==> src/rtl/lpc_quant_pkg.sv <==
// Shared constants for the adaptive LPC coefficient quantizer:
// IEEE-754 single field layout, FSM state codes, output clamp limits.
package lpc_quant_pkg;

    localparam int EXP_W       = 8;
    localparam int MANT_FRAC_W = 23;
    localparam int EXP_BIAS    = 127;
    localparam int EXP_SPECIAL = (1 << EXP_W) - 1;

    localparam logic [1:0] ST_COLLECT = 2'd0;
    localparam logic [1:0] ST_SHIFT   = 2'd1;
    localparam logic [1:0] ST_EMIT    = 2'd2;

    function automatic int satMax(input int p);
        return (1 << (p - 1)) - 1;
    endfunction

    function automatic int satMin(input int p);
        return -(1 << (p - 1));
    endfunction

endpackage

==> src/rtl/lpc_adaptive_quantizer_if.sv <==
// Coefficient stream into the quantizer and quantized stream out of it.
// master drives floats (solver side), slave is the quantizer.
interface lpc_adaptive_quantizer_if #(
    parameter int PRECISION = 12
);

    logic                        iValid;
    logic [31:0]                 iFloatCoeff;
    logic [5:0]                  iOrder;
    logic                        oReady;
    logic signed [PRECISION-1:0] oQuantizedCoeff;
    logic [4:0]                  oShift;
    logic                        oValid;
    logic                        oLast;
    logic                        oSaturated;

    modport master (
        output iValid, iFloatCoeff, iOrder,
        input  oReady, oQuantizedCoeff, oShift,
        input  oValid, oLast, oSaturated
    );

    modport slave (
        input  iValid, iFloatCoeff, iOrder,
        output oReady, oQuantizedCoeff, oShift,
        output oValid, oLast, oSaturated
    );

endinterface

==> src/rtl/float_to_fixed_scaled.sv <==
// Float -> scaled fixed point, round half away from zero, saturate; 2 stages.
// LPC_QUANT_ERROR_FEEDBACK_EN adds the carried rounding-error register.
module float_to_fixed_scaled
    import lpc_quant_pkg::*;
#(
    parameter int PRECISION = 12,
    parameter int FRAC_BITS = 8
) (
    input  logic                        iClock,
    input  logic                        iReset,
    input  logic                        iEnable,
`ifdef LPC_QUANT_ERROR_FEEDBACK_EN
    input  logic                        iClear,
`endif
    input  logic                        iValid,
    input  logic                        iLast,
    input  logic [31:0]                 iFloat,
    input  logic [4:0]                  iShift,
    output logic                        oValid,
    output logic                        oLast,
    output logic signed [PRECISION-1:0] oValue,
    output logic                        oSaturated
);

    localparam int MANT_W = MANT_FRAC_W + 1;
    localparam int MAGW   = PRECISION + FRAC_BITS + 1;
    localparam int WW     = MANT_W + MAGW;
    localparam int AW     = MAGW + 3;

    localparam logic signed [AW-1:0] HALF = AW'(1 << (FRAC_BITS - 1));
    localparam logic signed [AW-1:0] QMAX = AW'(satMax(PRECISION));
    localparam logic signed [AW-1:0] QMIN = AW'(satMin(PRECISION));

    logic [EXP_W-1:0]  exp;
    logic [MANT_W-1:0] mant;
    int                sh;
    int                rsh;
    logic [WW-1:0]     wide;
    logic              ovf;
    logic [MAGW-1:0]   magN;

    assign exp  = iFloat[MANT_FRAC_W +: EXP_W];
    assign mant = {1'b1, iFloat[MANT_FRAC_W-1:0]};

    // Magnitude with FRAC_BITS fraction; overflow pins to all-ones so it saturates.
    always_comb begin
        sh   = int'(exp) + int'(iShift) + FRAC_BITS - (EXP_BIAS + MANT_FRAC_W);
        rsh  = -sh;
        wide = '0;
        ovf  = 1'b0;
        if (sh > MAGW)
            ovf = 1'b1;
        else if (sh >= 0)
            wide = WW'(mant) << sh;
        else if (rsh <= MANT_W + FRAC_BITS)
            wide = WW'(mant) >> rsh;
        ovf  = ovf | (|wide[WW-1:MAGW]);
        magN = ovf ? '1 : wide[MAGW-1:0];
        if (exp == '0)
            magN = '0;
    end

    logic            s1Valid;
    logic            s1Last;
    logic            s1Sign;
    logic            s1Special;
    logic [MAGW-1:0] s1Mag;

    always_ff @(posedge iClock) begin
        if (iReset) begin
            s1Valid   <= 1'b0;
            s1Last    <= 1'b0;
            s1Sign    <= 1'b0;
            s1Special <= 1'b0;
            s1Mag     <= '0;
        end else if (iEnable) begin
            s1Valid   <= iValid;
            s1Last    <= iLast;
            s1Sign    <= iFloat[31];
            s1Special <= (int'(exp) == EXP_SPECIAL);
            s1Mag     <= magN;
        end
    end

    logic signed [AW-1:0] errTerm;
    logic signed [AW-1:0] signedMag;
    logic signed [AW-1:0] acc;
    logic signed [AW-1:0] absAcc;
    logic signed [AW-1:0] qAbs;
    logic signed [AW-1:0] q;
    logic signed [AW-1:0] qc;
    logic                 sat;

    always_comb begin
        signedMag = $signed({3'b000, s1Mag});
        if (s1Sign)
            signedMag = -signedMag;
        acc    = signedMag + errTerm;
        absAcc = acc[AW-1] ? -acc : acc;
        qAbs   = (absAcc + HALF) >>> FRAC_BITS;
        q      = acc[AW-1] ? -qAbs : qAbs;
        sat    = 1'b1;
        if (s1Special)
            qc = s1Sign ? QMIN : QMAX;
        else if (q > QMAX)
            qc = QMAX;
        else if (q < QMIN)
            qc = QMIN;
        else begin
            qc  = q;
            sat = 1'b0;
        end
    end

`ifdef LPC_QUANT_ERROR_FEEDBACK_EN
    localparam logic signed [AW-1:0] ELIM = AW'((1 << MAGW) - 1);

    logic signed [AW-1:0] err;
    logic signed [AW-1:0] errNext;
    logic signed [AW:0]   qcScaled;
    logic signed [AW:0]   errFull;

    // Clamp keeps repeated saturation from growing the carry without bound.
    always_comb begin
        qcScaled = $signed({qc[AW-1], qc}) <<< FRAC_BITS;
        errFull  = $signed({acc[AW-1], acc}) - qcScaled;
        if (s1Special)
            errNext = '0;
        else if (errFull > ELIM)
            errNext = ELIM;
        else if (errFull < -ELIM)
            errNext = -ELIM;
        else
            errNext = errFull[AW-1:0];
    end

    always_ff @(posedge iClock) begin
        if (iReset)
            err <= '0;
        else if (iEnable) begin
            if (iClear)
                err <= '0;
            else if (s1Valid)
                err <= errNext;
        end
    end

    assign errTerm = err;
`else
    assign errTerm = '0;
`endif

    always_ff @(posedge iClock) begin
        if (iReset) begin
            oValid     <= 1'b0;
            oLast      <= 1'b0;
            oValue     <= '0;
            oSaturated <= 1'b0;
        end else if (iEnable) begin
            oValid     <= s1Valid;
            oLast      <= s1Valid & s1Last;
            oValue     <= s1Valid ? qc[PRECISION-1:0] : '0;
            oSaturated <= s1Valid & sat;
        end
    end

endmodule

==> src/rtl/lpc_adaptive_quantizer.sv <==
// Block LPC coefficient quantizer: collect, choose shift, emit fixed point.
// Define LPC_QUANT_ERROR_FEEDBACK_EN for FLAC-style error-carry rounding.
module lpc_adaptive_quantizer
    import lpc_quant_pkg::*;
#(
    parameter int PRECISION = 12,
    parameter int MAX_ORDER = 32,
    parameter int MAX_SHIFT = 15,
    parameter int FRAC_BITS = 8
) (
    input logic                     iClock,
    input logic                     iReset,
    input logic                     iEnable,
    lpc_adaptive_quantizer_if.slave bus
);

    localparam int CW = $clog2(MAX_ORDER + 1);
    localparam int IW = $clog2(MAX_ORDER);

    logic [1:0]       state;
    logic [1:0]       stateNext;
    logic [CW-1:0]    cnt;
    logic [CW-1:0]    order;
    logic [CW-1:0]    orderIn;
    logic [CW-1:0]    needed;
    logic [CW-1:0]    rdIdx;
    logic [EXP_W-1:0] emax;
    logic [EXP_W-1:0] inExp;
    logic [31:0]      mem [MAX_ORDER];
    logic [31:0]      rdData;
    logic             rdValid;
    logic             rdLast;
    logic             readyQ;
    logic [4:0]       shiftQ;
    logic [4:0]       sSel;
    int               sCalc;
    logic             accept;
    logic             lastAcc;
    logic             issue;

    assign inExp   = bus.iFloatCoeff[MANT_FRAC_W +: EXP_W];
    assign accept  = iEnable & bus.iValid & readyQ;
    assign needed  = (cnt == '0) ? orderIn : order;
    assign lastAcc = accept && ((cnt + 1'b1) == needed);
    assign issue   = (state == ST_EMIT) && (rdIdx < order);

    always_comb begin
        if (bus.iOrder == '0)
            orderIn = CW'(1);
        else if (int'(bus.iOrder) > MAX_ORDER)
            orderIn = CW'(MAX_ORDER);
        else
            orderIn = CW'(bus.iOrder);
    end

    // emax is biased, so 0 means every coefficient was zero or denormal.
    always_comb begin
        sCalc = PRECISION - 2 - (int'(emax) - EXP_BIAS);
        if (emax == '0 || sCalc < 0)
            sSel = 5'd0;
        else if (sCalc > MAX_SHIFT)
            sSel = 5'(MAX_SHIFT);
        else
            sSel = 5'(sCalc);
    end

    always_comb begin
        stateNext = state;
        unique case (1'b1)
            state == ST_COLLECT: if (lastAcc) stateNext = ST_SHIFT;
            state == ST_SHIFT:   stateNext = ST_EMIT;
            state == ST_EMIT:    if (bus.oValid && bus.oLast) stateNext = ST_COLLECT;
            default:             stateNext = ST_COLLECT;
        endcase
    end

    always_ff @(posedge iClock) begin
        if (iReset) begin
            state   <= ST_COLLECT;
            readyQ  <= 1'b0;
            cnt     <= '0;
            order   <= '0;
            emax    <= '0;
            shiftQ  <= '0;
            rdIdx   <= '0;
            rdValid <= 1'b0;
            rdLast  <= 1'b0;
        end else if (iEnable) begin
            state   <= stateNext;
            readyQ  <= (stateNext == ST_COLLECT);
            rdValid <= issue;
            rdLast  <= issue && (rdIdx == order - 1'b1);
            if (accept) begin
                cnt <= lastAcc ? '0 : cnt + 1'b1;
                if (cnt == '0)
                    order <= orderIn;
                if (inExp > emax)
                    emax <= inExp;
            end
            if (state == ST_SHIFT) begin
                shiftQ <= sSel;
                emax   <= '0;
                rdIdx  <= '0;
            end
            if (issue)
                rdIdx <= rdIdx + 1'b1;
        end
    end

    always_ff @(posedge iClock) begin
        if (accept)
            mem[cnt[IW-1:0]] <= bus.iFloatCoeff;
        if (iEnable && issue)
            rdData <= mem[rdIdx[IW-1:0]];
    end

    assign bus.oReady = readyQ;
    assign bus.oShift = shiftQ;

    float_to_fixed_scaled #(
        .PRECISION (PRECISION),
        .FRAC_BITS (FRAC_BITS)
    ) u_conv (
        .iClock     (iClock),
        .iReset     (iReset),
        .iEnable    (iEnable),
`ifdef LPC_QUANT_ERROR_FEEDBACK_EN
        .iClear     (state == ST_SHIFT),
`endif
        .iValid     (rdValid),
        .iLast      (rdLast),
        .iFloat     (rdData),
        .iShift     (shiftQ),
        .oValid     (bus.oValid),
        .oLast      (bus.oLast),
        .oValue     (bus.oQuantizedCoeff),
        .oSaturated (bus.oSaturated)
    );

endmodule

==> src/flat_wrapper.sv <==
// flat-port wrapper written by rule: the top's interface ports become plain ports
module lpc_adaptive_quantizer_flat import lpc_quant_pkg::*;
#(
    parameter int PRECISION = 12,
    parameter int MAX_ORDER = 32,
    parameter int MAX_SHIFT = 15,
    parameter int FRAC_BITS = 8
)
  (iClock, iReset, iEnable, bus_iValid, bus_iFloatCoeff, bus_iOrder, bus_oReady, bus_oQuantizedCoeff, bus_oShift, bus_oValid, bus_oLast, bus_oSaturated);
  lpc_adaptive_quantizer_if #(.PRECISION(PRECISION)) bus_i ();
  input logic iClock;
  input logic iReset;
  input logic iEnable;
  input wire logic [$bits(bus_i.iValid)-1:0] bus_iValid;
  input wire logic [$bits(bus_i.iFloatCoeff)-1:0] bus_iFloatCoeff;
  input wire logic [$bits(bus_i.iOrder)-1:0] bus_iOrder;
  output wire logic [$bits(bus_i.oReady)-1:0] bus_oReady;
  output wire logic [$bits(bus_i.oQuantizedCoeff)-1:0] bus_oQuantizedCoeff;
  output wire logic [$bits(bus_i.oShift)-1:0] bus_oShift;
  output wire logic [$bits(bus_i.oValid)-1:0] bus_oValid;
  output wire logic [$bits(bus_i.oLast)-1:0] bus_oLast;
  output wire logic [$bits(bus_i.oSaturated)-1:0] bus_oSaturated;
  assign bus_i.iValid = bus_iValid;
  assign bus_i.iFloatCoeff = bus_iFloatCoeff;
  assign bus_i.iOrder = bus_iOrder;
  assign bus_oReady = bus_i.oReady;
  assign bus_oQuantizedCoeff = bus_i.oQuantizedCoeff;
  assign bus_oShift = bus_i.oShift;
  assign bus_oValid = bus_i.oValid;
  assign bus_oLast = bus_i.oLast;
  assign bus_oSaturated = bus_i.oSaturated;
  lpc_adaptive_quantizer #(.PRECISION(PRECISION), .MAX_ORDER(MAX_ORDER), .MAX_SHIFT(MAX_SHIFT), .FRAC_BITS(FRAC_BITS)) u_core (.iClock(iClock), .iReset(iReset), .iEnable(iEnable), .bus(bus_i));
endmodule
==> config.mk <==
export PLATFORM = asap7
export DESIGN_NAME = lpc_adaptive_quantizer_flat
export DESIGN_NICKNAME = d
export VERILOG_FILES = /design/src/rtl/lpc_quant_pkg.sv /design/src/rtl/lpc_adaptive_quantizer_if.sv /design/src/rtl/float_to_fixed_scaled.sv /design/src/rtl/lpc_adaptive_quantizer.sv /design/src/flat_wrapper.sv
export SDC_FILE = /design/constraint.sdc
export NUM_CORES = 1
export LEC_CHECK = 0
export ABC_AREA = 1
export BUFFER_PORTS_ARGS = -buffer_cell BUFx2_ASAP7_75t_R
export CORE_ASPECT_RATIO = 0.8
export CORE_MARGIN = 2
export CORE_UTILIZATION = 65
export CORNER = WC
export DETAILED_ROUTE_END_ITERATION = 7
export HOLD_SLACK_MARGIN = 5.0
export PLACE_DENSITY = 0.89
export SYNTH_ARGS = -nofsm -noshare
export SYNTH_HDL_FRONTEND = slang
export SYNTH_SLANG_ARGS = --single-unit
==> constraint.sdc <==
# times in ps, capacitances in fF
create_clock -name iClock -period 1720 [get_ports iClock]
set_input_delay 172 -clock iClock [delete_from_list [all_inputs] [get_ports iClock]]
set_output_delay 172 -clock iClock [all_outputs]
set_load 2 [all_outputs]
# --- Word-level counts from Yosys, hierarchy flattened ---
# Memories as Yosys holds them, arrays and structs flattened. A register that Yosys moved wholly into a read port is not among the register bits.
# Cells that the tools add are included.
classes:
  n_addsub: 13
  mul: 0
  div_mod_pow: 0
  order_cmp: 10
  eq_ne: 5
  n_shift: 2
  n_mux: 33
  n_bitwise: 5
  reduce_logical: 20
op_table:
  columns: ["op", "n"]
  rows:
  - ["two-way mux 45 bit", 3]
  - ["two-way mux 24 bit", 3]
  - ["two-way mux 12 bit", 5]
  - ["left shift 24 x 32 -> 45 bit", 1]
  - [">> shifter 24 x 32 -> 45 bit", 1]
  - ["two-way mux 21 bit", 2]
  - ["two-way mux 6 bit", 6]
  - ["greater-than comparator 32 x 5 -> 1 bit, second input constant", 1]
  - ["<= comparator 32 x 7 -> 1 bit, second input constant", 1]
  - ["less-than comparator 32 x 1 -> 1 bit, second input constant", 1]
  - ["negator 11 -> 32 bit", 1]
  - ["subtractor 5 x 32 -> 32 bit, first input constant", 1]
  - ["adder 24 x 9 -> 24 bit, second input constant", 1]
  - ["greater-than comparator 24 x 12 -> 1 bit, second input constant", 1]
  - ["less-than comparator 24 x 12 -> 1 bit, second input constant", 1]
  - ["two-way mux 8 bit", 3]
  - ["negator 16 -> 24 bit", 1]
  - ["negator 21 -> 24 bit", 1]
  - ["negator 24 bit", 1]
  - ["OR reduction 24 bit", 1]
  - ["zero test 8 bit", 2]
  - ["adder 6 x 1 -> 6 bit, second input constant", 2]
  - ["== test 6 bit", 2]
  - ["zero test 6 bit", 2]
  - ["other kinds (25)", 44]
word_totals:
  ff_bits: 76
  latchBits: 0
  ram_bits: 1024
  romBits: 0
  inputBits: 42
  output_inout_bits: 21
  wordCells: 107
  n_memories: 1
mem_list:
  columns: ["memory", "depth", "width", "read_ports", "rd_ports_with_merged_regs", "wr", "line", "rtl"]
  rows:
  - ["u_core.mem", 32, 32, 1, 1, 1, "lpc_adaptive_quantizer.sv:29", "logic [31:0] mem [MAX_ORDER];"]

# --- Logic depth before layout (Yosys ltp) ---
# Gate-level depths: netlist of run 1.
logic_depth:
  word_depth: 12
  ltp_mapped: 18
  mapped_depth_nobuf: 18

# --- By module ---
# From an unflattened synthesis of run 1, not the netlist that was laid out.
unflattened:
  hier_cells: 7041
  hier_area_um2: 855.190
modules_own_cells:
  columns: ["mod", "instances", "cells_per_inst", "area_per_inst_um2", "seq_area_each_um2"]
  rows:
  - ["lpc_adaptive_quantizer", 1, 6036, 750.316, 318.136]
  - ["float_to_fixed_scaled", 1, 1005, 104.874, 11.664]

# --- Least setup slack after synthesis of run 1 ---
# No wires, ideal clock.
synth_timing:
  path_type: "flip-flop to flip-flop"
  from: "register u_core.rdData[24] (read register of u_core.mem)"
  to: "register u_core.u_conv.s1Mag[3]"
  setup_time_ps: 30.0
  arrival_time_ps: 864.0
  required_time_ps: 1690.0
  slack_ps: 826.0
  stages_incl_launch_ff: 18
  path_buffers: 1
  synth_period_minus_slack_ps: 894.0
  cell_sequence: "DFFHQNx1 > XNOR2x2 > NAND2x2 > FAx1 > INVx1 > NAND2x1 > NOR2x1 > OAI21x1 > NOR2x1 > OAI21x1 > NAND2x2 > NOR2x1 > AND3x4 > OAI21x1 > NAND2x2 > INVx4 > BUFx12f > AOI21x1"
synth_via:
  elab_chain_len: 12
  word_cells_on_any_way: 18
  classes_between: "add/sub: 4; order compare: 3; shift: 2; mux: 6; bitwise: 1; reduce/logical: 2"
synth_lines:
  columns: ["item", "line", "rtl"]
  rows:
  - ["start: declaration", "lpc_adaptive_quantizer.sv:30", "logic [31:0] rdData;"]
  - ["adder 8 x 5 -> 9 bit", "float_to_fixed_scaled.sv:47", "sh = int'(exp) + int'(iShift) + FRAC_BITS - (EXP_BIAS + MANT_FRAC_W);"]
  - ["adder 9 x 4 -> 10 bit", "float_to_fixed_scaled.sv:47", null]
  - ["subtractor 10 x 8 -> 11 bit", "float_to_fixed_scaled.sv:47", null]
  - ["negator 11 -> 32 bit", "float_to_fixed_scaled.sv:48", "rsh = -sh;"]
  - ["<= comparator 32 x 7 -> 1 bit or >> shifter 24 x 32 -> 45 bit (tied branches)", "float_to_fixed_scaled.sv:55, float_to_fixed_scaled.sv:56", null]
  - ["two-way mux 45 bit", "float_to_fixed_scaled.sv:55", "else if (rsh <= MANT_W + FRAC_BITS)"]
  - ["two-way mux 45 bit", "float_to_fixed_scaled.sv:53", "else if (sh >= 0)"]
  - ["two-way mux 45 bit", "float_to_fixed_scaled.sv:51", "if (sh > MAGW)"]
  - ["OR reduction 24 bit", "float_to_fixed_scaled.sv:57", "ovf = ovf | (|wide[WW-1:MAGW]);"]
  - ["bitwise OR 1 bit", "float_to_fixed_scaled.sv:57", null]
  - ["two-way mux 21 bit", "float_to_fixed_scaled.sv:58", "magN = ovf ? '1 : wide[MAGW-1:0];"]
  - ["two-way mux 21 bit (*)", "float_to_fixed_scaled.sv:59", "if (exp == '0)"]
  - ["end signal: assignment", "float_to_fixed_scaled.sv:81", "s1Mag <= magN;"]
  - ["end: declaration", "float_to_fixed_scaled.sv:67", "logic [MAGW-1:0] s1Mag;"]
# Every way passes the cells marked *; elsewhere a longest branch is shown, timed or not.
# A chain may end at the register's enable or synchronous reset.

# --- Final worst setup path of run 1 ---
layout_timing:
  from: "register u_core.shiftQ[1] (netlist: u_core.bus.oShift[1])"
  to: "register u_core.u_conv.s1Mag[5]"
layout_via:
  elab_chain_len: 12
  word_cells_on_any_way: 17
  classes_between: "add/sub: 4; order compare: 3; shift: 2; mux: 6; bitwise: 1; reduce/logical: 1"
layout_lines:
  columns: ["item", "line", "rtl"]
  rows:
  - ["start: declaration", "lpc_adaptive_quantizer.sv:34", "logic [4:0] shiftQ;"]
  - ["start signal: assignment", "lpc_adaptive_quantizer.sv:101", "shiftQ <= sSel;"]
  - ["adder 8 x 5 -> 9 bit (*)", "float_to_fixed_scaled.sv:47", null]
  - ["adder 9 x 4 -> 10 bit (*)", "float_to_fixed_scaled.sv:47", null]
  - ["subtractor 10 x 8 -> 11 bit (*)", "float_to_fixed_scaled.sv:47", null]
  - ["negator 11 -> 32 bit", "float_to_fixed_scaled.sv:48", null]
  - ["<= comparator 32 x 7 -> 1 bit or >> shifter 24 x 32 -> 45 bit (tied branches)", "float_to_fixed_scaled.sv:55, float_to_fixed_scaled.sv:56", null]
  - ["two-way mux 45 bit", "float_to_fixed_scaled.sv:55", null]
  - ["two-way mux 45 bit", "float_to_fixed_scaled.sv:53", null]
  - ["two-way mux 45 bit", "float_to_fixed_scaled.sv:51", null]
  - ["OR reduction 24 bit", "float_to_fixed_scaled.sv:57", null]
  - ["bitwise OR 1 bit", "float_to_fixed_scaled.sv:57", null]
  - ["two-way mux 21 bit (*)", "float_to_fixed_scaled.sv:58", null]
  - ["two-way mux 21 bit (*)", "float_to_fixed_scaled.sv:59", null]
# Marked as above.

==> flow_summary.toml, run 1 <==
[run_status]
outcome = "complete, no violations"

[detailed_routing]
dr.first_iter.drc_count = 1549
vias_per_cell = 8.871
detail_route.wirelength_um = 18730
first_pass_iters = 6
post_drt_wl_per_cell_um = 2.954
drc = 0
drtAntennaViolNets = 0
num_vias = 56250

[sta]
slew_headroom_pct = 9.922
hold-worst-slack_ps = 60.91
fin_skew_ps = 23.21
worst_pin_slew_ps = 288.2
finalHoldViolations = 0
rsz0062_at_grt = "no"
maxSlewViolCount = 0
fin_crit_sh_pct = 63.07
tns_ps = 0
timing.final.ws_setup_ps = 635.2
setup_violations = 0
finalCriticalPeriod_ps = 1085
timing.fmax_mhz = 921.9

[layout]
seqCellArea_um2 = 329.9
utilization_pct = 66.62
fin_area_um2 = 809.8
drive_above_1_share_pct = 27.66
fillers = 5750
multi_input_area_um2 = 409.2
antenna_cells = 0
syn_to_final_growth_pct = 1.236
nets = 6050

[yosys]
synth_top_area_share_pct = 41.23
netlist-cell-type-count = 43
seq_area_frac_synth_pct = 41.23
syn_inst = 6332
synth-main-ff-cell = "DFFHQNx1"
ys_ff_latch = 1131
yosysTopAreaCell = "DFFHQNx1"
synth_nets = 6376
synth_commonest_cells = "1,131 x DFFHQNx1, 1,117 x OA21x2, 966 x NAND2x1"
yosysWarnings = 1
netlist_area_um2 = 799.9
synth_top_cells_by_area = "DFFHQNx1 41%, OA21x2 14%, NAND2x1 11%, AO21x1 9.9%, BUFx2 4.9%"
synthArstFlopShare_pct = 0
yosysMostFrequentCell = "DFFHQNx1"
avgSynthCellArea_um2 = 0.1263

[clock_tree]
clk_latency_ps = 165
htree_levels = 2
cts_tree = "built"
postCtsHoldBufs = 0
cts_buffer_depth = 3
post-cts-setup-buffers = 0
cts_root_buffer = "BUFx8"
numCtsBuffers = 56
clk_transition_reported_paths_ps = 27
cts.repair.resized = 0
numClockSinks = 1131

[grt]
grt_pass1_vias = 48550
grt_pass1_wl_um = 27770
grt.total_usage_pct = 14.12
gr-total-overflow = 0
grt_max_degree = 89

[power_and_ir_drop]
p_leak_nw = 11490
ir_drop_mv = 1.652
pwr_density_cell_mw_per_mm2 = 1820

[worst_setup_path]
critPathSlowestCell = "FAx1"
path_buf_inv = 6
reg2reg_slack_ps = 635
critPathMaxStageDelay_ps = 134
path_common_cell = "INVx1"
cp.arrival_ps = 1218
cp_data_required_time_ps = 1853
worstSetupPathType = "flip-flop to flip-flop"
crit_family = "buffers and inverters"
end_kind = "flip-flop"
worstPathMaxFanout = 22
worstPathCellList = "NAND2x1 -> INVx1 -> FAx1 -> BUFx2 -> INVx1 -> NOR2x1 -> INVx1 -> AND2x2 -> INVx1 -> BUFx2 -> NOR2x1 -> AO21x1 -> NAND2x1 -> NOR2x1 -> AOI211x1 -> AOI21x1"
cp-start-kind = "flip-flop"

[placed_design]
io_buffers = 61
place_ws_ps = 674.7
place_area_um2 = 782.7
gp_congestion = 0.6428
dp_hpwl_um = 11060

[job]
drv_cap = 0

[floorplanning]
die_area_mm2 = 0.001529
row_count = 115
ioPinCount = 63
core-area_mm2 = 0.001216
die_height_um = 35.38
fp.dieW_um = 43.22
start_util_pct = 65.80

[min_path]
min_path_type = "primary input to flip-flop"
-- cells in the final DEF (no fill, tap or decap), types with 10 or more instances in the layout --
cell type,instances
DFFHQNx1,1126
OA21x2,1117
NAND2x1,966
AO21x1,906
INVx1,441
NOR2x1,420
OA211x2,158
BUFx2,114
AOI21x1,111
OAI21x1,95
AO221x1,76
OR3x1,66
AND3x1,56
BUFx16f,52
AND2x2,48
XOR2x2,27
BUFx5,27
NAND3x1,20
AO22x1,20
AOI221x1,18
OAI22x1,17
BUFx3,16
BUFx6f,14
NOR3x1,12
BUFx10,12
INVx2,10
-- through the flow --
stage	instances	total power [W]
2_1_floorplan	6332	0.0009918
3_3_place_gp	6236	0.001023
3_5_place_dp	6236	0.001026
4_1_cts	6341	0.001464
5_1_grt	6341	0.001500
6_report	6341	0.001474
-- flip-flops by register name (all words and copies together) (netlist names), 2 cells and up --
name and flops:
u_core.bus.oShift 4, u_core.u_conv.s1Mag 21, u_core.u_conv.oValue 12, u_core.order 6, u_core.mem 1024, u_core.state 2, u_core.rdData 32, u_core.emax 8
u_core.rdIdx 6, u_core.cnt 6
-- worst paths after layout --
path,from,cells after the start,end
worst min-delay path,bus_iFloatCoeff[23],2,u_core.mem[17][23]
worst max-delay path,u_core.bus.oShift[1],16,u_core.u_conv.s1Mag[5]
worst min register to register,u_core.rdValid,1,u_core.u_conv.s1Valid
worst max register to register,u_core.bus.oShift[1],16,u_core.u_conv.s1Mag[5]
-- area by class of cell --
type                       count  share of cell area [%]
multi-input combinational   4190                   50.53
sequential                  1131                   40.74
clock buffer                  92                   3.086
inverter                     461                   2.560
timing repair buffer         165                   1.786
tap                          288                   1.037
clock inverter                13                  0.2539
tie                            1                0.005401
-- where the power goes --
part / leakage (nW) / switching (W) / internal [W] / total, W
Clock: 561 / 0.000214 / 0.000246 / 0.000460
Combinational: 7430 / 0.000211 / 0.000131 / 0.000349
Sequential: 3500 / 0.0000188 / 0.000642 / 0.000664
-- routing by layer --
layer / vias up / wire [µm] / GRT usage [%]
M1: 20480 / - / -
M2: 30340 / 6099 / 34.96
M3: 5059 / 8678 / 27.74
M4: 342 / 3527 / 4.294
M5: 30 / 397 / 1.933
M6: 4 / 22 / 0
M7: - / 3 / 0
-- kinds of logic after synthesis --
family / share of synthesized area, %
AO/OA/AOI/OAI: 32.22
AND/OR/NAND/NOR: 18.17
flip-flops: 41.23
buffers and inverters: 7.612
XOR/XNOR: 0.7054
adder cells (fa/ha/maj): 0.05104
other: 0.005468
No activity file was read; power rests on OpenSTA's default activity.
==> run 2: changes to the inputs <==
--- a/config.mk
+++ b/config.mk
@@ -5,15 +5,15 @@
 export SDC_FILE = /design/constraint.sdc
 export NUM_CORES = 1
 export LEC_CHECK = 0
-export ABC_AREA = 1
+export ABC_AREA = 0
 export BUFFER_PORTS_ARGS = -buffer_cell BUFx2_ASAP7_75t_R
 export CORE_ASPECT_RATIO = 0.8
 export CORE_MARGIN = 2
-export CORE_UTILIZATION = 65
+export CORE_UTILIZATION = 63
 export CORNER = WC
 export DETAILED_ROUTE_END_ITERATION = 7
 export HOLD_SLACK_MARGIN = 5.0
-export PLACE_DENSITY = 0.89
+export PLACE_DENSITY = 0.87
 export SYNTH_ARGS = -nofsm -noshare
 export SYNTH_HDL_FRONTEND = slang
 export SYNTH_SLANG_ARGS = --single-unit
==> constraint.sdc (replaced) <==
# times in ps, capacitances in fF
create_clock -name iClock -period 1005 [get_ports iClock]
set_input_delay 100.5 -clock iClock [delete_from_list [all_inputs] [get_ports iClock]]
set_output_delay 100.5 -clock iClock [all_outputs]
set_load 2 [all_outputs]
==> run 2 against run 1 <==
Against the previous run:
- non-clock buffer count is 5 higher
- clock skew is 3.3 ps lower
- global-route usage is 1.4 points lower
- routed wire length is 6.5% lower
- worst setup slack worse by 600 ps
- register-to-register slack worse by 600 ps
- via count is 2.5% lower
- utilization is 2.8 points lower
- highest routed layer unchanged
==> flow_summary.toml, run 2 <==
[yosys]
netlist_area_um2 = 808.9
synth_nets = 6533
avgSynthCellArea_um2 = 0.1247
synth_top_cells_by_area = "DFFHQNx1 41%, AO21x1 16%, NOR2x1 12%, BUFx2 5.5%, AND2x2 4.9%"
synth_top_area_share_pct = 40.77
synthArstFlopShare_pct = 0
synth_commonest_cells = "1,493 x AO21x1, 1,131 x DFFHQNx1, 1,084 x NOR2x1"
synth-main-ff-cell = "DFFHQNx1"
netlist-cell-type-count = 50
yosysMostFrequentCell = "AO21x1"
seq_area_frac_synth_pct = 40.77
syn_inst = 6489
ys_ff_latch = 1131
yosysTopAreaCell = "DFFHQNx1"
yosysWarnings = 1

[layout]
antenna_cells = 0
fillers = 6014
layout_common_cells = "1,493 x AO21x1, 1,126 x DFFHQNx1, 1,084 x NOR2x1"
final_common_cell = "AO21x1"
drive_above_1_share_pct = 24.36
nets = 6126
syn_to_final_growth_pct = 0.3569
largest_reg_flops = 1024
fin_area_um2 = 811.8

[clock_tree]
clk_latency_ps = 165
cts_root_buffer = "BUFx8"
cts.repair.resized = 0
numCtsBuffers = 57
cts_buffer_depth = 3
clk_transition_reported_paths_ps = 26
cts_tree = "built"
numClockSinks = 1131
htree_levels = 2

[grt]
m3_usage_pct = 24.75
grt_pass1_vias = 47860
grt.total_usage_pct = 12.68
gr-total-overflow = 0
grt_max_degree = 95
grtUsagem2_pct = 31.85
m4_usage_pct = 3.618
grt_pass1_wl_um = 26500
grt_busiest_layer = "M2"

[worst_setup_path]
cp_data_required_time_ps = 1145
end_kind = "flip-flop"
critPathSlowestCell = "FAx1"
cp.arrival_ps = 1108
cp-start-kind = "flip-flop"
worstSetupPathType = "flip-flop to flip-flop"
worstPathCellList = "XOR2x1 -> OR3x1 -> FAx1 -> INVx1 -> AND3x4 -> AND2x4 -> AND2x2 -> AND4x2 -> OR2x2 -> AO221x2 -> OA31x2"
worstPathMaxFanout = 24
critPathMaxStageDelay_ps = 132

[sta]
finalCriticalPeriod_ps = 968.7
fin_skew_ps = 19.93
rsz0062_at_grt = "no"
fin_crit_sh_pct = 96.39
worst_pin_slew_ps = 303.4
setup_violations = 0
finalHoldViolations = 0
timing.fmax_mhz = 1032
slew_headroom_pct = 5.192
maxSlewViolCount = 0

[detailed_routing]
vias_per_cell = 8.541
first_pass_iters = 4
dr.first_iter.drc_count = 1654
drtAntennaViolNets = 0
drc = 0
post_drt_wl_per_cell_um = 2.725
detail_route.wirelength_um = 17510
num_vias = 54870

[power_and_ir_drop]
p_leak_nw = 10830
ir_drop_mv = 1.413
pwr_density_cell_mw_per_mm2 = 2682
p_total_w = 0.002177

[placed_design]
io_buffers = 61
gp_congestion = 0.5751
place_area_um2 = 785.9
dp_hpwl_um = 10110

[floorplanning]
row_count = 118
die_area_mm2 = 0.001588
core-area_mm2 = 0.001273
die_height_um = 36.05
start_util_pct = 63.54
fp.dieW_um = 44.06
ioPinCount = 63

[run_status]
outcome = "complete, no violations"

[min_path]
min_path_type = "primary input to flip-flop"

[job]
drv_cap = 0
-- run 2: power breakdown --
group          leakage, nW  total [W]  switching [W]  internal [W]
clock                  528   0.000755       0.000367      0.000388
combinational         6590   0.000278       0.000118      0.000153
sequential            3710    0.00114      0.0000368       0.00110
-- run 2: worst paths after layout --
path / startpoint / to / slack, ps / depth (start not counted)
setup / recovery: u_core.rdData[24] / u_core.u_conv.s1Mag[7] / 36 / 11
hold / removal: bus_iOrder[3] / u_core.order[3] / 19 / 4
setup reg to reg: u_core.rdData[24] / u_core.u_conv.s1Mag[7] / 36 / 11
hold reg to reg: u_core.rdData[31] / u_core.rdData[31] / 79 / 1
-- run 2: kinds of logic (layout without fill, tap and decap cells) --
family	Yosys count	count (layout)	share of synthesized area (%)
AOI/OAI and AO/OA	2238	2238	26.86
xor gates and xnor gates	53	53	1.058
adders and majority gates	9	9	0.1640
buffers and inverters	847	487	7.022
DFF	1131	1131	40.77
other	1	1	0.005407
and+or+nand+nor	2210	2210	24.12
-- run 2: final cells by class --
class | count | area (µm²) | area share (%)
Clock buffer | 84 | 22.77 | 2.805
Clock inverter | 22 | 2.814 | 0.3466
Inverter | 211 | 9.462 | 1.166
Multi-Input combinational cell | 4510 | 422.3 | 52.02
Sequential cell | 1131 | 329.9 | 40.64
Tap cell | 296 | 8.631 | 1.063
Tie cell | 1 | 0.04374 | 0.005388
Timing Repair Buffer | 170 | 15.86 | 1.954
-- run 2: through the flow --
| step | cells | hold slack, ps | worst slack, ps | util (%) | setup TNS [ps] |
|---|---|---|---|---|---|
| after floorplan | 6489 | 74.06 | 131.1 | - | 0 |
| after global placement | 6315 | 78.53 | -3.942 | 61.73 | -27.80 |
| after detailed placement | 6315 | 79.04 | -14.99 | 61.73 | -186.5 |
| after CTS | 6425 | 7.722 | 47.18 | 63.77 | 0 |
| after global routing | 6425 | 9.318 | 6.493 | 63.77 | 0 |
| final | 6425 | 18.78 | 36.28 | 63.77 | 0 |
-- run 2: routing by layer --
layer / vias up / routed length, µm
M1: 20870 / -
M2: 29420 / 6200
M3: 4288 / 8061
M4: 272 / 2936
M5: 18 / 288
M6: 8 / 10
M7: - / 11
-- run 2: worst max-delay path: cells and delay by family (launching register included) --
kind	cells	cell delay, ps
and+or+nand+nor	6	376
AOI/OAI and AO/OA	2	181
adders and majority gates	1	132
DFF	1	117
buffers and inverters	1	71
xor gates and xnor gates	1	60
-- run 2: what timing repair did --
action / 4_1_cts / 5_1_grt
hold buffers: 3 / 0
endpoints found under the hold margin: 5 / 0
setup endpoints to repair: 21 / 0
setup buffers: 1 / 0
==> run 3: changes to the inputs <==
--- a/config.mk
+++ b/config.mk
@@ -14,6 +14,7 @@
 export DETAILED_ROUTE_END_ITERATION = 7
 export HOLD_SLACK_MARGIN = 5.0
 export PLACE_DENSITY = 0.87
+export REMOVE_ABC_BUFFERS = 1
 export SYNTH_ARGS = -nofsm -noshare
 export SYNTH_HDL_FRONTEND = slang
 export SYNTH_SLANG_ARGS = --single-unit
==> constraint.sdc (replaced) <==
# times in ps, capacitances in fF
create_clock -name iClock -period 1005 [get_ports iClock]
set_input_delay 100.5 -clock iClock [delete_from_list [all_inputs] [get_ports iClock]]
set_output_delay 100.5 -clock iClock [all_outputs]
set_load 5 [all_outputs]
==> run 3 against run 2 <==
Against the previous run:
- the flow now finishes with violations (max-slew violations)
- sequential share of layout area about the same
- worst setup slack worse by 9.6 ps
- via count rose by 0.98%
- sequential cell count unchanged
- count of clock-buffer cells in the layout grew 10
- largest cell class unchanged
- clock power shrank 0.8%
- critical path depth is the same
- non-clock buffer count up 12
- global-route usage rose by 0.21 points
==> flow_summary.toml, run 3 (synthesis results as in run 2) <==
[floorplanning]
start_util_pct = 63.54
row_count = 118
core-area_mm2 = 0.001273
ioPinCount = 63
die_area_mm2 = 0.001588
die_height_um = 36.05
fp.dieW_um = 44.06

[clock_tree]
htree_levels = 2
cts_buffer_depth = 3
clk_transition_reported_paths_ps = 27
numClockSinks = 1131
clk_latency_ps = 165
cts_tree = "built"
cts_root_buffer = "BUFx8"
numCtsBuffers = 57

[run_status]
outcome = "finished with violations"
violations = "max-slew violations"

[worst_setup_path]
cp-start-kind = "flip-flop"
cp_data_required_time_ps = 1137
cp.arrival_ps = 1110
worstPathMaxFanout = 24
end_kind = "flip-flop"
worstSetupPathType = "flip-flop to flip-flop"

[power_and_ir_drop]
pwr_density_cell_mw_per_mm2 = 2676
p_leak_nw = 10830
ir_drop_mv = 1.382

[sta]
finalHoldViolations = 0
setup_violations = 0
fin_skew_ps = 19.33
timing.fmax_mhz = 1022
tns_ps = 0
slew_headroom_pct = -5.902
rsz0062_at_grt = "no"
hold-worst-slack_ps = 16.38
worst_pin_slew_ps = 338.9
maxSlewViolCount = 33
finalCriticalPeriod_ps = 978.4
timing.final.ws_setup_ps = 26.64
fin_crit_sh_pct = 97.35

[placed_design]
place_area_um2 = 786.6
gp_congestion = 0.6001
dp_hpwl_um = 10410
io_buffers = 61
place_ws_ps = -26.81

[layout]
final_common_cell = "AO21x1"
drive_above_1_share_pct = 24.52
largest_reg_flops = 1024
antenna_cells = 0
syn_to_final_growth_pct = 0.3226
fin_area_um2 = 811.6
utilization_pct = 63.74
layout_common_cells = "1,493 x AO21x1, 1,126 x DFFHQNx1, 1,084 x NOR2x1"
nets = 6138

[grt]
grt_pass1_wl_um = 26620
grt_pass1_vias = 47670
gr-total-overflow = 0
grt_max_degree = 98
grt.total_usage_pct = 12.89

[detailed_routing]
num_vias = 55410
detail_route.wirelength_um = 17840
vias_per_cell = 8.608
drc = 0
drtAntennaViolNets = 0
dr.first_iter.drc_count = 1627
post_drt_wl_per_cell_um = 2.771
first_pass_iters = 6

[min_path]
min_path_type = "primary input to flip-flop"

[job]
drv_cap = 0
## run 3: cell count changes in the layout (fill, tap and decap cells not counted), sizes merged
cell	change
BUF	+22
CKINVDC	-3
INV	-7
## run 3: metal layers
metal	GRT usage, %	vias up	routed length, µm
M3	24.97	4487	8087
M5	2.007	16	431
M2	32.43	29690	6223
M7	0	-	0
M1	-	20890	-
M4	3.528	331	3077
M6	0	0	15
## run 3: layout make-up
type	instances	area (µm²)
inverter	211	9.477
fill	6194	461.6
tap	296	8.631
timing repair buffer	182	16.50
clock inverter	12	1.094
multi-input combinational	4510	422.3
sequential	1131	329.9
clock buffer	94	23.56
tie	1	0.04374
## run 3: power by group
| part | switching, W | total [W] | internal (W) | leakage, nW |
|---|---|---|---|---|
| clock network | 0.000361 | 0.000749 | 0.000388 | 518 |
| logic | 0.000118 | 0.000278 | 0.000153 | 6610 |
| registers | 0.0000367 | 0.00114 | 0.00110 | 3710 |
| total | 0.000515 | 0.00217 | 0.00165 | 10800 |
## run 3: final timing paths
path	from	endpoint	slack, ps	cells after the start
worst min-delay path	bus_iFloatCoeff[29]	u_core.emax[6]	16	3
worst min register to register	u_core.rdData[9]	u_core.rdData[9]	78	1
worst max-delay path	u_core.rdData[24]	u_core.u_conv.s1Mag[1]	27	11
worst max register to register	u_core.rdData[24]	u_core.u_conv.s1Mag[1]	27	11
## run 3: timing repair
item	CTS	global route
gates resized for setup	0	1
hold endpoints to repair	8	1
setup buffers	1	0
hold buffers	2	1
setup endpoints to repair	21	10
pin swaps	1	0
## run 3: metrics by stage
stage | instances | total power [W]
4_1_cts | 6436 | 0.002165
6_report | 6437 | 0.002172
5_1_grt | 6437 | 0.002211
2_1_floorplan | 5853 | 0.001409
3_3_place_gp | 6327 | 0.001448
3_5_place_dp | 6327 | 0.001452
## run 3: worst max-delay path, stage by stage, from the launching register on
cell and delay [ps]:
DFFHQNx1 117, XOR2x1 59, OR3x1 59, FAx1 142
INVx2 59, AND3x4 61, AND2x4 40, AND2x2 36
AND4x2 105, OR2x2 77, AO221x2 109, OA31x2 73
